## src/rtl/interrupt_controller.sv

```systemverilog
// ============================================================================
// Module  : interrupt_controller
// Purpose : Interrupt entry/RTI sequencer: drain, stack push/pop, vector redirect.
// Revision: 1.0
// ============================================================================
`default_nettype none

module interrupt_controller #(
    parameter int DRAIN_CYCLES = 3,
    parameter int CNT_W        = 2
) (
    input  logic        clk,
    input  logic        reset,
    input  logic        int_req,
    input  logic        rti_decoded,
    input  logic        branch_pending,
    input  logic [31:0] saved_pc,
    output logic        stall,
    output logic        if_flush,
    output logic        id_flush,
    output logic        interrupt,
    output logic        int_ret,
    output logic        int_mem_sel1,
    output logic        int_mem_sel2,
    output logic        int_mem_write,
    output logic        int_mem_read,
    output logic        int_dec_sp,
    output logic        int_inc_sp,
    output logic        restore_flags,
    output logic        int_active,
    output logic [31:0] pc_hold
);

    typedef enum logic [3:0] {
        S_IDLE      = 4'd0,
        S_DRAIN     = 4'd1,
        S_PUSH_HI   = 4'd2,
        S_PUSH_LO   = 4'd3,
        S_PUSH_FL   = 4'd4,
        S_VECTOR    = 4'd5,
        S_RTI_DRAIN = 4'd6,
        S_POP_FL    = 4'd7,
        S_POP_LO    = 4'd8,
        S_POP_HI    = 4'd9,
        S_RESUME    = 4'd10
    } state_t;

    localparam logic [CNT_W-1:0] C_CNT_LAST = CNT_W'(DRAIN_CYCLES - 1);

    state_t             r_state;
    state_t             w_next;
    logic               r_req_d;
    logic               r_pending;
    logic               r_active;
    logic [CNT_W-1:0]   r_cnt;
    logic [31:0]        r_pc_hold;

    logic               w_edge;
    logic               w_int_ok;
    logic               w_cnt_done;
    logic               w_in_drain;
    logic               w_enter_drain;

    assign w_edge        = int_req & ~r_req_d;
    assign w_int_ok      = r_pending & ~branch_pending & ~rti_decoded;
    assign w_cnt_done    = (r_cnt == C_CNT_LAST);
    assign w_in_drain    = (r_state == S_DRAIN) || (r_state == S_RTI_DRAIN);
    assign w_enter_drain = (w_next == S_DRAIN) && (r_state != S_DRAIN);

    always_comb begin
        w_next = r_state;
        case (r_state)
            S_IDLE: begin
                // RTI wins over a waiting interrupt; nesting is blocked while active
                if (rti_decoded && r_active)
                    w_next = S_RTI_DRAIN;
                else if (w_int_ok && !r_active)
                    w_next = S_DRAIN;
            end
            S_DRAIN:     if (w_cnt_done) w_next = S_PUSH_HI;
            S_PUSH_HI:   w_next = S_PUSH_LO;
            S_PUSH_LO:   w_next = S_PUSH_FL;
            S_PUSH_FL:   w_next = S_VECTOR;
            S_VECTOR:    w_next = S_IDLE;
            S_RTI_DRAIN: if (w_cnt_done) w_next = S_POP_FL;
            S_POP_FL:    w_next = S_POP_LO;
            S_POP_LO:    w_next = S_POP_HI;
            S_POP_HI:    w_next = S_RESUME;
            // Tail-chain straight into the next drain when one is waiting
            S_RESUME:    w_next = w_int_ok ? S_DRAIN : S_IDLE;
            default:     w_next = S_IDLE;
        endcase
    end

    always_ff @(posedge clk) begin
        if (reset) begin
            r_state   <= S_IDLE;
            // Keep tracking the request so a level held through reset cannot re-fire
            r_req_d   <= int_req;
            r_pending <= 1'b0;
            r_active  <= 1'b0;
            r_cnt     <= '0;
            r_pc_hold <= '0;
        end else begin
            r_state   <= w_next;
            r_req_d   <= int_req;
            r_pending <= w_edge | (r_pending & (w_next != S_PUSH_HI));
            if (w_in_drain && (w_next == r_state))
                r_cnt <= r_cnt + CNT_W'(1);
            else
                r_cnt <= '0;
            if (r_state == S_VECTOR)
                r_active <= 1'b1;
            else if (r_state == S_RESUME)
                r_active <= 1'b0;
            if (w_enter_drain)
                r_pc_hold <= saved_pc;
        end
    end

    always_comb begin
        stall         = 1'b0;
        if_flush      = 1'b0;
        id_flush      = 1'b0;
        interrupt     = 1'b0;
        int_ret       = 1'b0;
        int_mem_sel1  = 1'b0;
        int_mem_sel2  = 1'b0;
        int_mem_write = 1'b0;
        int_mem_read  = 1'b0;
        int_dec_sp    = 1'b0;
        int_inc_sp    = 1'b0;
        restore_flags = 1'b0;
        case (r_state)
            S_DRAIN, S_RTI_DRAIN: begin
                stall    = 1'b1;
                if_flush = (r_cnt == '0);
                id_flush = (r_cnt == '0);
            end
            S_PUSH_HI, S_PUSH_LO, S_PUSH_FL: begin
                stall         = 1'b1;
                int_mem_write = 1'b1;
                int_dec_sp    = 1'b1;
                int_mem_sel1  = (r_state != S_PUSH_LO);
                int_mem_sel2  = (r_state != S_PUSH_HI);
            end
            S_POP_FL, S_POP_LO, S_POP_HI: begin
                stall         = 1'b1;
                int_mem_read  = 1'b1;
                int_inc_sp    = 1'b1;
                restore_flags = (r_state == S_POP_FL);
                int_mem_sel1  = (r_state != S_POP_LO);
                int_mem_sel2  = (r_state != S_POP_HI);
            end
            S_VECTOR: interrupt = 1'b1;
            S_RESUME: int_ret   = 1'b1;
            default: ;
        endcase
    end

    assign int_active = r_active;
    assign pc_hold    = r_pc_hold;

endmodule

`default_nettype wire

```

## config.mk

```make
export PLATFORM = asap7
export DESIGN_NAME = interrupt_controller
export DESIGN_NICKNAME = d
export VERILOG_FILES = /design/src/rtl/interrupt_controller.sv
export SDC_FILE = /design/constraint.sdc
export NUM_CORES = 1
export LEC_CHECK = 0
export BUFFER_PORTS_ARGS = -buffer_cell BUFx2_ASAP7_75t_R
export CORE_ASPECT_RATIO = 1.2
export CORE_MARGIN = 2.5
export CORE_UTILIZATION = 54
export CORNER = TC
export CTS_CLUSTER_DIAMETER = 15
export DETAILED_ROUTE_END_ITERATION = 6
export PLACE_DENSITY = 0.87
export SLEW_MARGIN = 20
export SYNTH_ARGS = -nofsm -noshare
export SYNTH_HDL_FRONTEND = slang
export SYNTH_SLANG_ARGS = --single-unit
```

## constraint.sdc

```tcl
# times in ps, capacitances in fF
create_clock -name clk -period 635 [get_ports clk]
set_clock_uncertainty 10 [all_clocks]
set_input_delay 31.75 -clock clk [delete_from_list [all_inputs] [get_ports clk]]
set_output_delay 31.75 -clock clk [all_outputs]
set_load 5 [all_outputs]
```

==> results of run 1 <==
==> stage by stage <==
step	cell area, sq um	instances	power [uW]	hold slack, ps	worst slack [ps]
2_1_floorplan	27.1	218	98.3	11.1	349
3_3_place_gp	33.2	338	105	29.3	242
3_5_place_dp	33.2	338	105	29.3	232
4_1_cts	36.9	383	159	5.33	226
5_1_grt	36.9	383	162	4.40	203
6_report	36.9	383	158	6.67	222
==> final cells by class <==
cell class              instances  share of cell area
multi-input cells             118               0.321
well taps                      56              0.0442
inverters                      41              0.0490
clock inverters                 1             0.00197
repair buffers                119               0.235
flip-flops and latches         41               0.324
clock buffers                   7              0.0249
==> state kept, by name (all words and copies together) (netlist names) <==
name / cells
int_active: 1
pc_hold: 32
r_cnt: 2
r_pending: 1
r_req_d: 1
r_state: 4
==> layer usage <==
layer  share of wire  global-route usage
M2              0.36               0.114
M5             0.079              0.0321
M7                 0                   0
M3              0.42               0.102
M4              0.15              0.0367
M6                 0                   0
==> power by group through the flow <==
stage | Combinational (uW) | Sequential [uW] | Clock (uW)
floorplan | 13.7 | 84.5 | 0
global placement | 20.2 | 84.9 | 0
detailed placement | 20.4 | 84.9 | 0
CTS | 24.4 | 81.4 | 53.0
global route | 25.5 | 81.5 | 55.3
finish | 24.3 | 81.4 | 52.6
==> timing repair <==
| item | in CTS | in global routing |
|---|---|---|
| hold buffers | 37 | 0 |
| endpoints found under the hold margin | 36 | 0 |
| resized for setup | 0 | 0 |
==> worst paths after layout <==
kind / slack (ps) / from / end
setup reg to reg: 222 / r_state[0] / pc_hold[1]
setup / recovery: 222 / r_state[0] / pc_hold[1]
hold reg to reg: 60 / r_pending / r_pending
hold / removal: 7 / reset / r_state[1]
==> worst reg2reg max path, stage by stage (launching register included) <==
cell	delay (ps)
DFFHQNx1	85
INVx1	51
OR4x1	54
AO21x2	60
BUFx3	79
NAND2x1	31
OA211x2	30
==> cell usage in the layout, fill, tap and decap left out, drive strengths merged, types with 5 or more instances in the layout <==
| cell type | n |
|---|---|
| INV | 42 |
| OR3 | 5 |
| OA211 | 35 |
| AND3 | 5 |
| AND4 | 5 |
| NAND2 | 37 |
| DFFHQN | 41 |
| BUF | 126 |
| NOR2 | 5 |
| AO21 | 8 |
| AND2 | 5 |
==> logic make-up (layout without fill, tap and decap cells) <==
kind of cell,Yosys count,after routing,share of synthesized area
DFF,41,41,0.441
and+or+nand+nor,64,64,0.210
AOI/OAI and AO/OA,51,51,0.209
xor gates and xnor gates,3,3,0.0178
buffers and inverters,59,168,0.122
==> flow_metrics.env, run 1 <==
export IMPL_port_buffers=81
export IMPL_vias=2228
export IMPL_netlist_area_sq_um=27.1
export IMPL_synth_seq_cells=41
export IMPL_hold_class="input pin to register"
export IMPL_antenna_left=0
export IMPL_cts_root_buf="BUFx2"
export IMPL_crit_family="buffers and inverters"
export IMPL_fin_crit_ps=413
export IMPL_overflow=0
export IMPL_first_pass_iters=2
export IMPL_ir_worst_vdd_v=0.00114
export IMPL_hold_viol_final=0
export IMPL_drc=0
export IMPL_num_rows=28
export IMPL_multi_input_area_sq_um=11.9
export IMPL_routabilityCongestion=0.509
export IMPL_viasPerCell=5.82
export IMPL_numCtsBuffers=5
export IMPL_cp_num_cells=6
export IMPL_grt_max_degree=43
export IMPL_ys_types=20
export IMPL_routedWlPerCell_microns=1.82
export IMPL_internal_power_uw=119
export IMPL_synth_seq_area_share=0.441
export IMPL_cts_setup_buffers=0
export IMPL_first_global_vias=2139
export IMPL_coreArea_sq_um=48.6
export IMPL_crit_fanout=42
export IMPL_initial_core_util=0.558
export IMPL_m3_length_microns=290
export IMPL_dieHeight_microns=12.8
export IMPL_min_path_cells=4
export IMPL_synthCells=218
export IMPL_grt_pass1_wl_microns=1090
export IMPL_dr_first_iter_drc_count=139
export IMPL_yosysTopAreaCell="DFFHQNx1"
export IMPL_status="complete, no violations"
export IMPL_async_flop_share=0
export IMPL_critical_path_startpoint_type="register"
export IMPL_setup_viol=0
export IMPL_maxSlewViolCount=0
export IMPL_clkPwrFrac=0.332
export IMPL_drv_cap=0
export IMPL_antenna_cells=0
export IMPL_drt_wl_total_microns=698
export IMPL_powerDensity_nw_per_um2=4290
export IMPL_track_usage=0.0575
export IMPL_yosys_warnings=1
export IMPL_hpwlAfterDp_microns=513
export IMPL_maxSlewHeadroom=0.374
export IMPL_tightestPinTransition_ps=200
export IMPL_n_fill_cell=259
export IMPL_cts_sinks=41
export IMPL_max_freq_ghz=2.42
export IMPL_r2r_cells=6
export IMPL_area_delta_synth_final_pct=36.3
export IMPL_design_die_area_sq_um=146
export IMPL_ios=82
export IMPL_tns_ps=0
export IMPL_p_sw_frac=0.248
export IMPL_postLayoutCoreUtil=0.760
export IMPL_seqCellArea_sq_um=12.0
export IMPL_critPathSlowestCell="DFFHQNx1"
export IMPL_wl_m4_microns=102
export IMPL_period_share=0.650
export IMPL_die_w_microns=11.5
export IMPL_critPathKind="register to register"
export IMPL_cp_data_arrival_time_ps=443
export IMPL_rsz0062_at_grt="no"
export IMPL_cts_tree="done"
export IMPL_nets=363
export IMPL_critical_path_buf_inv_count=2
export IMPL_postSynthAreaPerCell_sq_um=0.124
export IMPL_cp_cell_sequence="INVx1, OR4x1, AO21x2, BUFx3, NAND2x1, OA211x2"
export IMPL_switching_power_uw=39.3
export IMPL_clk_latency_ps=55
export IMPL_drt_m2_wl_microns=249
export IMPL_p_seq_frac=0.514
export IMPL_cts_max_path_buffers=2
export IMPL_ys_flop_type="DFFHQNx1"
export IMPL_drive_above_1_share=0.538
export IMPL_synthTopCellsByArea="DFFHQNx1 (44%), OA211x2 (15%), NAND2x1 (12%)"
export IMPL_combPwrFrac=0.154
export IMPL_clk_pin_slew_ps=38
export IMPL_syn_num_nets=255
export IMPL_endpoint_kind="register"
export IMPL_h_tree_depth=2
export IMPL_synth_most_common_cell="DFFHQNx1"
export IMPL_cellLeakagePower_uw=0.0369
export IMPL_cp_required_ps=665
export IMPL_synth_common_cells="DFFHQNx1 (41), INVx1 (40), NAND2x1 (37)"
export IMPL_yosysTopAreaCellShare=0.441
export IMPL_critPathMaxStageDelay_ps=85
(Power assumes the default switching activity.)
==> inputs of run 2 (changes only) <==
ABC_AREA = 1   (was not set)
CORE_UTILIZATION = 49   (was 54)
PLACE_DENSITY = 0.79   (was 0.87)
clock period = 360 ps   (was 635 ps; I/O delays follow)
==> run 2 against run 1 <==
  * Critical path type unchanged
  * Critical path depth increased by 5
  * First-iteration DRC count decreased by 53%
  * Sequential share of layout area decreased by 10 points
  * Via count increased by 37%
  * Non-clock buffer count increased by 76
  * Design area increased by 47%
  * Maximum frequency increased by 17%
  * Setup slack got worse by 210 ps
  * Hold slack got worse by 6.3 ps
  * Count of clock-buffer cells in the layout unchanged
==> flow_metrics.env, run 2 <==
export IMPL_status="complete, no violations"
export IMPL_drc=0
export IMPL_largest_reg_flops=32
export IMPL_busiest_layer="M3"
export IMPL_endpoint_kind="register"
export IMPL_n_fill_cell=424
export IMPL_yosys_warnings=1
export IMPL_antenna_left=0
export IMPL_cellLeakagePower_uw=0.0572
export IMPL_async_flop_share=0
export IMPL_ys_types=31
export IMPL_synthTopCellsByArea="DFFHQNx1 (30%), NAND3x1 (15%), AOI21x1 (10%)"
export IMPL_routedWlPerCell_microns=1.78
export IMPL_critical_path_startpoint_type="register"
export IMPL_yosysTopAreaCellShare=0.304
export IMPL_synth_common_cells="INVx1 (45), DFFHQNx1 (41), NAND3x1 (37)"
export IMPL_powerDensity_nw_per_um2=5590
export IMPL_dr_first_iter_drc_count=65
export IMPL_first_global_vias=3017
export IMPL_nets=505
export IMPL_cts_root_buf="BUFx2"
export IMPL_ios=82
export IMPL_startpoint="r_state[2]"
export IMPL_holdCritStartpoint="reset"
export IMPL_critPathKind="register to register"
export IMPL_track_usage=0.0598
export IMPL_clk_latency_ps=55
export IMPL_synth_most_common_cell="INVx1"
export IMPL_yosysTopAreaCell="DFFHQNx1"
export IMPL_hold_viol_final=0
export IMPL_use_m4=0.0271
export IMPL_viasPerCell=5.68
export IMPL_synthCells=288
export IMPL_cp_required_ps=405
export IMPL_r2r_start="r_state[2]"
export IMPL_drt_wl_total_microns=960
export IMPL_clk_pin_slew_ps=37
export IMPL_routabilityCongestion=0.523
export IMPL_mostFrequentLayoutCell="BUFx2"
export IMPL_vias=3056
export IMPL_postLayoutCoreUtil=0.710
export IMPL_setup_viol=0
export IMPL_grt_max_degree=32
export IMPL_overflow=0
export IMPL_ys_flop_type="DFFHQNx1"
export IMPL_cts_tree="done"
export IMPL_use_m3=0.122
export IMPL_synth_seq_cells=41
export IMPL_tightestPinTransition_ps=119
export IMPL_design_die_area_sq_um=195
export IMPL_maxSlewViolCount=0
export IMPL_most_common_layout_cells="BUFx2 (166), INVx1 (45), DFFHQNx1 (38)"
export IMPL_fin_crit_ps=352
export IMPL_first_pass_iters=3
export IMPL_h_tree_depth=2
export IMPL_crit_fanout=31
export IMPL_cts_sinks=41
export IMPL_use_m2=0.116
export IMPL_postSynthAreaPerCell_sq_um=0.137
export IMPL_synth_seq_area_share=0.304
export IMPL_num_rows=35
export IMPL_initial_core_util=0.514
export IMPL_cp_data_arrival_time_ps=397
export IMPL_drive_above_1_share=0.519
export IMPL_syn_num_nets=325
export IMPL_cts_max_path_buffers=2
export IMPL_numCtsBuffers=5
export IMPL_holdWs_ps=0.326
export IMPL_max_freq_ghz=2.84
export IMPL_die_w_microns=13.2
export IMPL_hpwlAfterDp_microns=683
export IMPL_finalPower_uw=304
export IMPL_grt_pass1_wl_microns=1510
export IMPL_area_delta_synth_final_pct=38.2
export IMPL_ir_worst_vdd_v=0.00219
export IMPL_hold_class="input pin to register"
export IMPL_period_share=0.978
export IMPL_dieHeight_microns=14.8
export IMPL_netlist_area_sq_um=39.3
export IMPL_maxSlewHeadroom=0.629
export IMPL_port_buffers=81
export IMPL_coreArea_sq_um=76.5
export IMPL_antenna_cells=0
export IMPL_drv_cap=0
-- run 2: cell families (layout without fill, tap and decap cells) --
family / Yosys count / after routing / synth area share
AOI/OAI and AO/OA: 75 / 75 / 0.224
xor gates and xnor gates: 1 / 1 / 0.00408
buffers and inverters: 73 / 253 / 0.150
DFF: 41 / 41 / 0.304
and+or+nand+nor: 98 / 98 / 0.318
-- run 2: what timing repair did --
action / CTS / global route
pin swaps: 7 / 10
gates resized for setup: 5 / 5
hold buffers: 82 / 0
endpoints found under the setup margin: 2 / 16
setup buffers: 10 / 12
hold endpoints to repair: 34 / 0
-- run 2: where the power goes --
group / switching (uW) / total, uW / internal (uW)
clock network: 45.0 / 91.8 / 46.7
registers: 1.52 / 143 / 141
logic: 39.5 / 69.3 / 29.8
-- run 2: layout make-up --
class	instances	area, sq um	area share
multi-input combinational	174	21.6	0.397
sequential	41	12.0	0.221
inverter	51	2.57	0.0472
timing repair buffer	195	15.2	0.280
tap	70	2.04	0.0375
clock buffer	7	0.919	0.0169
-- run 2: stage by stage --
| stage | std cells | setup slack [ps] | instance area [sq um] | TNS [ps] |
|---|---|---|---|---|
| floorplan | 288 | 49.1 | 39.3 | 0 |
| global placement | 427 | 41.5 | 45.2 | 0 |
| detailed placement | 427 | 36.5 | 45.2 | 0 |
| CTS | 526 | 2.14 | 53.1 | 0 |
| global route | 538 | -0.480 | 54.4 | -0.941 |
| finish | 538 | 7.82 | 54.4 | 0 |
-- run 2: worst paths after layout --
| path | slack (ps) | depth (start not counted) | end |
|---|---|---|---|
| worst max-delay path | 8 | 11 | pc_hold[10] |
| worst min-delay path | 0.3 | 2 | r_state[3] |
| worst max register to register | 8 | 11 | pc_hold[10] |
| worst min register to register | 52 | 3 | pc_hold[16] |
-- run 2: metal layers --
metal / routed length, microns / up-vias
M7: 0 / -
M6: 0 / 0
M5: 63 / 0
M4: 90 / 45
M3: 466 / 151
M2: 340 / 1588
M1: - / 1272
-- run 2: critical path, cell delays in order, from the launching register on --
cell and delay, ps:
DFFHQNx2 84, INVx2 21, NAND2x2 16, BUFx3 24, OAI22x1 26, NOR2x1 24
NAND2x1 21, NOR2x2 18, BUFx12f 29, NAND3x1 31, AOI21x1 12, BUFx2 24
==> inputs of run 3 (changes only) <==
CELL_PAD_IN_SITES_DETAIL_PLACEMENT = 0   (was not set)
CELL_PAD_IN_SITES_GLOBAL_PLACEMENT = 1   (was not set)
CORE_UTILIZATION = 38   (was 49)
CTS_CLUSTER_SIZE = 16   (was not set)
PLACE_DENSITY = not set   (was 0.79)
PLACE_DENSITY_LB_ADDON = 0.1   (was not set)
==> run 3 against run 2 <==
  * Clock power increased by 12%
  * Critical path depth decreased by 3
  * Register-to-register slack improved by 20 ps
  * Power increased by 2.6%
  * Setup slack improved by 3.9 ps
  * Critical endpoint is now int_mem_sel1
  * Via count decreased by 6.7%
  * Combinational power decreased by 4.8%
  * Critical path type is now register to output port
  * Design area decreased by 3.9%
  * Global-route usage decreased by 1.3 points
==> flow_metrics.env, run 3 (synthesis results as in run 2) <==
export IMPL_status="complete, no violations"
export IMPL_hold_viol_final=0
export IMPL_antenna_left=0
export IMPL_r2r_start="r_state[2]"
export IMPL_finalPower_uw=312
export IMPL_mostFrequentLayoutCell="BUFx2"
export IMPL_clk_latency_ps=56
export IMPL_cp_required_ps=332
export IMPL_numCtsBuffers=5
export IMPL_min_path_cells=4
export IMPL_dp_slack_ps=32.4
export IMPL_p_seq_frac=0.459
export IMPL_tightestPinTransition_ps=159
export IMPL_drt_wl_total_microns=893
export IMPL_area_delta_synth_final_pct=32.9
export IMPL_drc=0
export IMPL_critPathSlowestCell="DFFHQNx2"
export IMPL_clkPwrFrac=0.329
export IMPL_stdcell_count=520
export IMPL_period_share=0.967
export IMPL_ff2ff_setup_slack_ps=28
export IMPL_h_tree_depth=2
export IMPL_port_buffers=81
export IMPL_routedWlPerCell_microns=1.72
export IMPL_cp_cell_sequence="INVx8, NAND2x2, NOR2x1, OR3x1, NOR2x1, INVx1, OA211x2, BUFx4f"
export IMPL_fin_ws_ps=11.7
export IMPL_cts_sinks=41
export IMPL_post_dp_cell_area_sq_um=45.3
export IMPL_dieHeight_microns=16.1
export IMPL_switching_power_uw=84.3
export IMPL_viasPerCell=5.48
export IMPL_coreArea_sq_um=99.7
export IMPL_initial_core_util=0.394
export IMPL_vias=2851
export IMPL_cellLeakagePower_uw=0.0523
export IMPL_ir_worst_vdd_v=0.00221
export IMPL_clk_pin_slew_ps=23
export IMPL_r2r_cells=10
export IMPL_powerDensity_nw_per_um2=5960
export IMPL_drive_above_1_share=0.486
export IMPL_fin_crit_ps=348
export IMPL_drv_cap=0
export IMPL_first_global_vias=2816
export IMPL_overflow=0
export IMPL_largest_reg_flops=32
export IMPL_r2r_end="pc_hold[23]"
export IMPL_grt_max_degree=31
export IMPL_seqCellArea_sq_um=12.0
export IMPL_cpMostUsedCell="NOR2x1"
export IMPL_die_w_microns=14.3
export IMPL_critPathKind="register to output port"
export IMPL_crit_fanout=4
export IMPL_n_fill_cell=578
export IMPL_most_common_layout_cells="BUFx2 (146), INVx1 (45), DFFHQNx1 (38)"
export IMPL_critical_path_startpoint_type="register"
export IMPL_design_die_area_sq_um=231
export IMPL_first_pass_iters=2
export IMPL_grt_pass1_wl_microns=1420
export IMPL_holdCritStartpoint="int_req"
export IMPL_internal_power_uw=227
export IMPL_cp_data_arrival_time_ps=320
export IMPL_routabilityCongestion=0.511
export IMPL_hpwlAfterDp_microns=688
export IMPL_design_area_sq_um=52.3
export IMPL_cts_max_path_buffers=2
export IMPL_antenna_cells=0
export IMPL_max_freq_ghz=2.87
export IMPL_setup_viol=0
export IMPL_critPathMaxStageDelay_ps=79
export IMPL_place_inst=437
export IMPL_combPwrFrac=0.212
export IMPL_cts_tree="done"
export IMPL_multi_input_area_sq_um=21.5
export IMPL_whs_endpoint="r_req_d"
export IMPL_dr_first_iter_drc_count=42
export IMPL_hold_class="input pin to register"
export IMPL_nets=477
export IMPL_track_usage=0.0472
export IMPL_maxSlewViolCount=0
export IMPL_postLayoutCoreUtil=0.524
export IMPL_p_sw_frac=0.271
export IMPL_endpoint_kind="output port"
export IMPL_cts_root_buf="BUFx4"
export IMPL_num_rows=40
export IMPL_maxSlewHeadroom=0.504
export IMPL_ios=82
## run 3: power by group through the flow
stage / sequential (uW) / combinational, uW / clock (uW)
floorplan: 149 / 42.3 / 0
global placement: 149 / 54.6 / 0
detailed placement: 149 / 54.7 / 0
CTS: 143 / 67.0 / 105
global route: 143 / 69.7 / 109
finish: 143 / 66.0 / 103
## run 3: layout make-up
cell class	count	area share
repair buffers	167	0.245
clock buffers	7	0.0204
multi-input cells	174	0.411
inverters	51	0.0491
well taps	80	0.0446
flip-flops and latches	41	0.230
## run 3: how the worst max path moves through the flow
stage	start	to	slack (ps)
floorplan	r_state[1]	pc_hold[0]	49
global placement	r_state[3]	pc_hold[10]	36
detailed placement	r_state[3]	pc_hold[14]	32
CTS	r_state[1]	int_mem_sel2	0.4
global route	r_state[1]	int_mem_sel1	-0.3
finish	r_state[1]	int_mem_sel1	12
## run 3: per-layer routing
layer  vias to the layer above  track usage  wire, microns
M7                           -            0              0
M6                           0            0              0
M5                           0       0.0220             64
M4                          50       0.0233             76
M3                         116       0.0874            394
M2                        1468       0.0985            358
M1                        1217            -              -
## run 3: worst max-delay path, delay by kind of cell (launching register included)
family	cells	cell delay, ps
AOI/OAI and AO/OA	1	37
buffers and inverters	3	50
DFF	1	79
and+or+nand+nor	4	97
## run 3: metrics by stage
step	TNS (ps)	hold slack, ps
floorplan	0	-2.61
finish	0	4.21
detailed placement	0	15.7
global placement	0	15.3
global route	-0.277	3.05
CTS	0	2.97
## run 3: repair_timing
action                                  CTS  global route
setup buffers                             5             4
hold buffers                             67             0
pin swaps                                 1             4
hold endpoints to repair                 34             0
gates resized for setup                   3             6
endpoints found under the setup margin    2             2
